**config.mk**
```make
export PLATFORM = ihp-sg13g2
export DESIGN_NAME = huff_decoder
export DESIGN_NICKNAME = d
export VERILOG_FILES = /design/src/rtl/huff_decoder.sv
export SDC_FILE = /design/constraint.sdc
export NUM_CORES = 1
export LEC_CHECK = 0
export ABC_AREA = 1
export BUFFER_PORTS_ARGS = -buffer_cell sg13g2_buf_4
export CAP_MARGIN = 20
export CORE_AREA = 35 35 148 139
export CTS_BUF_LIST = sg13g2_buf_16
export CTS_CLUSTER_DIAMETER = 50
export CTS_CLUSTER_SIZE = 8
export DETAILED_ROUTE_END_ITERATION = 16
export DIE_AREA = 0 0 183 174
export PLACE_DENSITY = 0.75
export SLEW_MARGIN = 20
export SYNTH_ARGS = -nofsm -noshare
export SYNTH_HDL_FRONTEND = slang
export SYNTH_SLANG_ARGS = --single-unit
```
**constraint.sdc**
```tcl
create_clock -name clk -period 2.4 [get_ports clk]
set_input_delay 0.24 -clock clk [delete_from_list [all_inputs] [get_ports clk]]
set_output_delay 0.24 -clock clk [all_outputs]
set_load 0.05 [all_outputs]
```
**src/rtl/huff_decoder.sv**
```systemverilog
// Three-entry prefix-code decoder: a load phase fills the code table, then
// BIT commands are shifted MSB-first into an accumulator and matched each cycle.

module huff_match_lane (
  input  logic       vld_i,
  input  logic [2:0] mask_i,
  input  logic [2:0] value_i,
  input  logic [2:0] acc_i,
  input  logic [1:0] len_i,
  output logic       hit_o
);
  logic [1:0] code_len;

  // Only masks contiguous from bit 0 give a usable length; all others never match.
  always_comb begin
    code_len = 2'd0;
    case (mask_i)
      3'b001:  code_len = 2'd1;
      3'b011:  code_len = 2'd2;
      3'b111:  code_len = 2'd3;
      default: code_len = 2'd0;
    endcase
  end

  assign hit_o = vld_i && (code_len != 2'd0) && (len_i == code_len) &&
                 ((acc_i & mask_i) == value_i);
endmodule

module huff_decoder (
  input  logic        clk,
  input  logic        reset,
  input  logic [11:0] io_in,
  output logic [11:0] io_out
);
  localparam int NUM_ENTRIES = 3;

  localparam logic [1:0] CMD_LOAD_SYM  = 2'b00;
  localparam logic [1:0] CMD_LOAD_CODE = 2'b01;
  localparam logic [1:0] CMD_BIT       = 2'b10;
  localparam logic [1:0] CMD_CTRL      = 2'b11;

  typedef enum logic [1:0] {ST_LOAD_SYM, ST_LOAD_CODE, ST_DECODE} state_t;

  typedef struct packed {
    logic       valid;
    logic [1:0] cmd;
    logic [8:0] payload;
  } req_t;

  req_t req;
  logic unused_payload;
  assign req            = io_in;
  assign unused_payload = req.payload[8];

  state_t                             state_q, state_d;
  logic [NUM_ENTRIES-1:0][7:0]        sym_q, sym_d;
  logic [NUM_ENTRIES-1:0][2:0]        mask_q, mask_d;
  logic [NUM_ENTRIES-1:0][2:0]        val_q, val_d;
  logic [NUM_ENTRIES-1:0]             vld_q, vld_d;
  logic [1:0]                         cnt_q, cnt_d;
  logic [2:0]                         acc_q, acc_d;
  logic [1:0]                         len_q, len_d;
  logic [7:0]                         symbol_q, symbol_d;
  logic                               sym_valid_q, sym_valid_d;
  logic                               error_q, error_d;
  logic                               partial_q, partial_d;
  logic                               table_ready_q, table_ready_d;

  logic [2:0]             new_acc;
  logic [1:0]             new_len;
  logic [NUM_ENTRIES-1:0] hit;
  logic [7:0]             hit_sym;
  logic                   any_hit;

  assign new_acc = {acc_q[1:0], req.payload[0]};
  assign new_len = len_q + 2'd1;

  for (genvar i = 0; i < NUM_ENTRIES; i++) begin : g_lane
    huff_match_lane u_lane (
      .vld_i   (vld_q[i]),
      .mask_i  (mask_q[i]),
      .value_i (val_q[i]),
      .acc_i   (new_acc),
      .len_i   (new_len),
      .hit_o   (hit[i])
    );
  end

  // Scan high-to-low so the lowest matching slot is the one left standing.
  always_comb begin
    hit_sym = sym_q[0];
    for (int i = NUM_ENTRIES - 1; i >= 0; i--) begin
      if (hit[i]) hit_sym = sym_q[i];
    end
  end
  assign any_hit = |hit;

  always_comb begin
    state_d     = state_q;
    sym_d       = sym_q;
    mask_d      = mask_q;
    val_d       = val_q;
    vld_d       = vld_q;
    cnt_d       = cnt_q;
    acc_d       = acc_q;
    len_d       = len_q;
    symbol_d    = symbol_q;
    sym_valid_d = 1'b0;
    error_d     = 1'b0;

    if (req.valid) begin
      case (req.cmd)
        CMD_LOAD_SYM: begin
          if (state_q == ST_LOAD_SYM && cnt_q != 2'd3) begin
            sym_d[cnt_q] = req.payload[7:0];
            state_d      = ST_LOAD_CODE;
          end
        end
        CMD_LOAD_CODE: begin
          if (state_q == ST_LOAD_CODE && cnt_q != 2'd3) begin
            mask_d[cnt_q] = req.payload[5:3];
            val_d[cnt_q]  = req.payload[2:0];
            vld_d[cnt_q]  = 1'b1;
            cnt_d         = cnt_q + 2'd1;
            state_d       = (cnt_q == 2'd2) ? ST_DECODE : ST_LOAD_SYM;
          end
        end
        CMD_BIT: begin
          if (state_q != ST_DECODE) begin
            error_d = 1'b1;
          end else if (any_hit) begin
            symbol_d    = hit_sym;
            sym_valid_d = 1'b1;
            acc_d       = 3'd0;
            len_d       = 2'd0;
          end else if (new_len == 2'd3) begin
            error_d = 1'b1;
            acc_d   = 3'd0;
            len_d   = 2'd0;
          end else begin
            acc_d = new_acc;
            len_d = new_len;
          end
        end
        CMD_CTRL: begin
          acc_d = 3'd0;
          len_d = 2'd0;
          if (req.payload[0]) begin
            vld_d   = '0;
            cnt_d   = 2'd0;
            state_d = ST_LOAD_SYM;
          end
        end
        default: ;
      endcase
    end

    partial_d     = (len_d != 2'd0);
    table_ready_d = (state_d == ST_DECODE);
  end

  always_ff @(posedge clk) begin
    if (reset) begin
      state_q       <= ST_LOAD_SYM;
      sym_q         <= '0;
      mask_q        <= '0;
      val_q         <= '0;
      vld_q         <= '0;
      cnt_q         <= 2'd0;
      acc_q         <= 3'd0;
      len_q         <= 2'd0;
      symbol_q      <= 8'd0;
      sym_valid_q   <= 1'b0;
      error_q       <= 1'b0;
      partial_q     <= 1'b0;
      table_ready_q <= 1'b0;
    end else begin
      state_q       <= state_d;
      sym_q         <= sym_d;
      mask_q        <= mask_d;
      val_q         <= val_d;
      vld_q         <= vld_d;
      cnt_q         <= cnt_d;
      acc_q         <= acc_d;
      len_q         <= len_d;
      symbol_q      <= symbol_d;
      sym_valid_q   <= sym_valid_d;
      error_q       <= error_d;
      partial_q     <= partial_d;
      table_ready_q <= table_ready_d;
    end
  end

  assign io_out = {table_ready_q, partial_q, error_q, sym_valid_q, symbol_q};
endmodule

```
# Word-level counts from Yosys, hierarchy flattened
# Index checks and enable logic that the tools add are counted.
dict set report word_totals {
  regBits 65
  latchBits 0
  ramBits 0
  rom_bits 0
  out_inout_bits 12
  n_memories 0
}
dict set report classes {
  add_sub_neg 2
  n_mul 0
  n_div 0
  n_lt_le_gt_ge 2
  n_eq_ne 27
  shift 0
  n_mux 40
  bitwise 7
  n_reduce_logical 28
}
# op n
set ops {}
lappend ops {{two-way mux 8 bit} 4}
lappend ops {{two-way mux 2 bit} 14}
lappend ops {{bitwise mux 24 bit} 1}
lappend ops {{one-hot mux 2 bit (3 select lines)} 4}
lappend ops {{bitwise mux 9 bit} 2}
lappend ops {{demux 8 bit (select 2 bit)} 1}
lappend ops {{logical AND 1 bit} 12}
lappend ops {{one-hot mux 2 bit (2 select lines)} 3}
lappend ops {{nonzero test 2 bit} 6}
lappend ops {{equality test 2 bit, second input constant} 5}
lappend ops {{inequality test 2 bit, second input constant} 5}
lappend ops {{AND 3 bit} 3}
lappend ops {{equality test 3 x 1 -> 1 bit, second input constant} 3}
lappend ops {{equality test 3 x 2 -> 1 bit, second input constant} 3}
lappend ops {{equality test 3 bit} 3}
lappend ops {{equality test 3 bit, second input constant} 3}
lappend ops {{two-way mux 3 bit} 3}
lappend ops {{AND reduction 3 bit} 3}
lappend ops {{AND reduction 4 bit} 2}
lappend ops {{demux 3 bit (select 2 bit)} 1}
lappend ops {{equality test 2 bit} 3}
lappend ops {{one-hot mux 3 bit (2 select lines)} 1}
lappend ops {{OR reduction 3 bit} 2}
lappend ops {{two-way mux 1 bit} 5}
lappend ops {{9 further kinds} 14}

# Depth between registers and ports, before layout
dict set report depth {
  word_depth 12
  mapped_depth 14
  mapped_depth_nobuf 14
}

# Modules after synthesis
# A second synthesis with hierarchy kept.
dict set report hier_totals {
  hier_cells 469
  hier_area_um2 6715.1
}
# mod instances cells_each area_per_inst_um2
set by_module_without_submodules {}
lappend by_module_without_submodules {huff_decoder 1 415 6187.1}
lappend by_module_without_submodules {huff_match_lane 3 18 176.0}

# Least setup slack after synthesis
# Ideal clock, no wire load.
dict set report synth_timing {
  kind {input to register}
  startpoint {in io_in[0]}
  endpoint {reg symbol_q[7]}
  setup_ps 119
  arrival_time_ps 1060
  path_slack_ps 1222
  cell_stages 12
  n_path_buf 3
  cell_sequence {buf_16 > a21oi_1 > o21ai_1 > nor2_1 > nand2_2 > nand3_1 > nand3_1 > buf_4 > buf_8 > nand2b_2 > nand2_2 > nor2_2}
}
dict set report synth_via {
  elab_chain_len 6
}
# item line
set synth_lines {}
lappend synth_lines {{start, declared} 32} ;# input logic [11:0] io_in,
lappend synth_lines {{AND 3 bit} 26} ;# ((acc_i & mask_i) == value_i);
lappend synth_lines {{equality test 3 bit} 26}
lappend synth_lines {{logical AND 1 bit} 25} ;# assign hit_o = vld_i && (code_len != 2'd0) && (len_i == code_len) &&
lappend synth_lines {{two-way mux 8 bit (3 in a row)} 93} ;# if (hit[i]) hit_sym = sym_q[i];
lappend synth_lines {{end signal, assigned} 186} ;# symbol_q <= symbol_d;
lappend synth_lines {{end, declared} 63} ;# logic [7:0] symbol_q, symbol_d;
# Parallel ways exist; a longest one is shown, timed or not.
# A chain may end at the register's enable or synchronous reset.

# Final worst setup path
dict set report layout_timing {
  startpoint {in io_in[0]}
  endpoint {reg symbol_q[5]}
}
# The elaborated chain is that of the path after synthesis.

==> results.ini <==
[worst_hold_path]
hold_start=reset
hold_depth=2
hold_path_class=input pin to register

[layout]
final_util_pct=69.8
layout-drive-gt1-share_pct=9.85
final_common_cell=nand2_1
final_nets=549
final_area_um2=7730
final_cell_mix=nand2_1 (78), inv_1 (77), dfrbpq_1 (65), tiehi (65), a21oi_1 (60)
syn_to_final_growth_pct=26.6
num_antenna_cells=0

[placement]
post-place-ws_ns=0.684
io_buffer_count=24
hpwl_mm=8.12
dpl_cell_area_um2=6880
gp_congestion=0.470

[detailed_routing]
viasPerCell=5.12
dr_wl_metal4_um=172
drtIter0Drc=95
wirelength_mm=10.5
routed-wl-metal3_mm=4.98
firstDrtPassIters=4
postRouteAntennaNets=0
routedWlPerCell_um=19.2
route.detailed.drc=0
vias=2808
metal2_length_mm=5.35

[power]
peakVddDrop_mv=16.4
power_density_nw_per_um2=389
switchingPower_uw=460
seq_power_share_pct=49.5
leakage_nw=250
p_sw_share_pct=15.3
intPower_mw=2.55
clockPowerShare_pct=47.9
pwr-share-comb_pct=2.6

[sta]
min_period_ns=1.49
finalClockSkew_ns=0.00954
grt_setup_unrepaired=no
finalHoldViolations=0
fin_ws_ns=0.908
slew_viol_final=0
worst-slew-pin-transition_ns=0.188
slew_headroom_pct=92.5
setup_viol=0
fmax_mhz=670
fin_setup_tns_ns=0
post-route-period-util_pct=62.2
drv_fanout=1

[synthesis]
syn_area_um2=6110
synth-seq-area-share_pct=52.1
ys_seq_elements=65
ys.flop_type=dfrbpq_1
avgSynthCellArea_um2=14.4
yosys_warnings=1
synthCells=425
yosys.cell_types.count=25

[cts]
cts_made_buffers=17
ctsResizeCount=0
clk_pin_slew_ns=0.02
clk_latency_ns=0.21
clk_path_buf_depth=2
cts_tree=done
cts_max_level=4
clkSinkCount=65
clockRootBuffer=buf_16
hold_buffers=0
postCtsSetupRepairBufs=0

[critical_path]
cp_max_fo=8
r2r_cells=11
setup.worst_path.start_class=input pin
endpoint_kind=register
r2r-start=len_q[0]
crit_type=input pin to register
crit_start=io_in[0]
arrival_ns=1.59
required_ns=2.49

[global_routing]
grt_pass1_wl_mm=17.2
gr-usage-all-layers_pct=4.62
grt_max_degree=17
grt_antenna_before_repair=0
grt_pass1_vias=2946
overflow=0

[die]
taps=0
ios=26
floorplan.initialDensity_pct=55.1
core_area_um2=11100
die_h_um=174
rows=26
die_x_um=183
die-area_um2=31800

[outcome]
outcome=finished, violations left
failed_checks=fanout limit

[job]
drv_cap=0

==> critical path, stage by stage <==
cell	delay (ns)
buf_4	0.08
buf_1	0.17
inv_1	0.09
a21oi_1	0.09
nand2_1	0.06
nor2_1	0.08
nand2_2	0.10
buf_1	0.16
buf_1	0.16
o21ai_1	0.14
nand2_1	0.09
nand2_1	0.04
nor2_1	0.03
nor2_1	0.05
==> Yosys cell counts (2+ instances only) <==
cell type  count  share of area (%)
inv_1         62                5.5
a21oi_1       60                8.9
nor2_2         5               0.89
xnor2_1        4               0.95
nand3_1        8                1.2
nand2_2        4               0.71
nand2b_1       8                1.2
nor3_1         6               0.89
nor2b_1        2               0.30
nor2_1        34                4.0
dfrbpq_1      65                 52
inv_4          2               0.36
nand4_1        4               0.71
nand2_1       78                9.3
o21ai_1       57                8.5
buf_2          2               0.30
buf_1         16                1.9
==> logic make-up after synthesis <==
| family | count (synthesis) | share of synthesized area (%) |
|---|---|---|
| AO/OA/AOI/OAI | 117 | 17.4 |
| XOR/XNOR | 5 | 1.19 |
| buffers and inverters | 85 | 9.44 |
| flip-flops | 65 | 52.1 |
| other | 1 | 0.119 |
| AND/OR/NAND/NOR | 152 | 19.8 |
==> power groups by stage <==
| stage | sequential (mW) | combinational, mW | clock (mW) |
|---|---|---|---|
| detailed placement | 1.50 | 0.0756 | 0 |
| floorplan | 1.50 | 0.0504 | 0 |
| finish | 1.49 | 0.0786 | 1.44 |
| global route | 1.49 | 0.0902 | 1.50 |
| CTS | 1.49 | 0.0763 | 1.46 |
| global placement | 1.50 | 0.0748 | 0 |
==> flip-flops by register name, summed over array words and instances, names as in the netlist <==
| signal | flops |
|---|---|
| acc_q | 2 |
| cnt_q | 2 |
| error_q | 1 |
| len_q | 2 |
| mask_q | 9 |
| partial_q | 1 |
| state_q | 2 |
| sym_q | 24 |
| sym_valid_q | 1 |
| symbol_q | 8 |
| table_ready_q | 1 |
| val_q | 9 |
| vld_q | 3 |
==> final timing paths <==
check	endpoint	slack [ns]
max	symbol_q[5]	0.91
min	sym_valid_q	0.17
max reg2reg	symbol_q[5]	0.92
min reg2reg	vld_q[2]	0.28
==> layout make-up <==
class                   count  area (µm²)
fillers                   566        3350
flip-flops and latches     65        3180
multi-input cells         274        2340
clock buffers              17         771
repair buffers             48         524
tie cells                  65         472
inverters                  64         359
clock inverters            15        81.6
==> routing by layer <==
metal   track usage [%]  up-vias  part of all wire [%]
Metal1                -     1570                     -
Metal4           0.0135        0                   1.6
Metal3             8.19       40                    47
Metal5                0        -                     0
Metal2             10.5     1198                    51
==> metrics by stage <==
stage / cells / power [mW] / hold WS [ns]
final: 548 / 3.01 / 0.166
after global placement: 516 / 1.58 / 0.275
after CTS: 548 / 3.02 / 0.156
after floorplan: 489 / 1.55 / 0.262
after global routing: 548 / 3.08 / 0.153
after detailed placement: 516 / 1.58 / 0.280
Power figures use the tool's default switching activity.
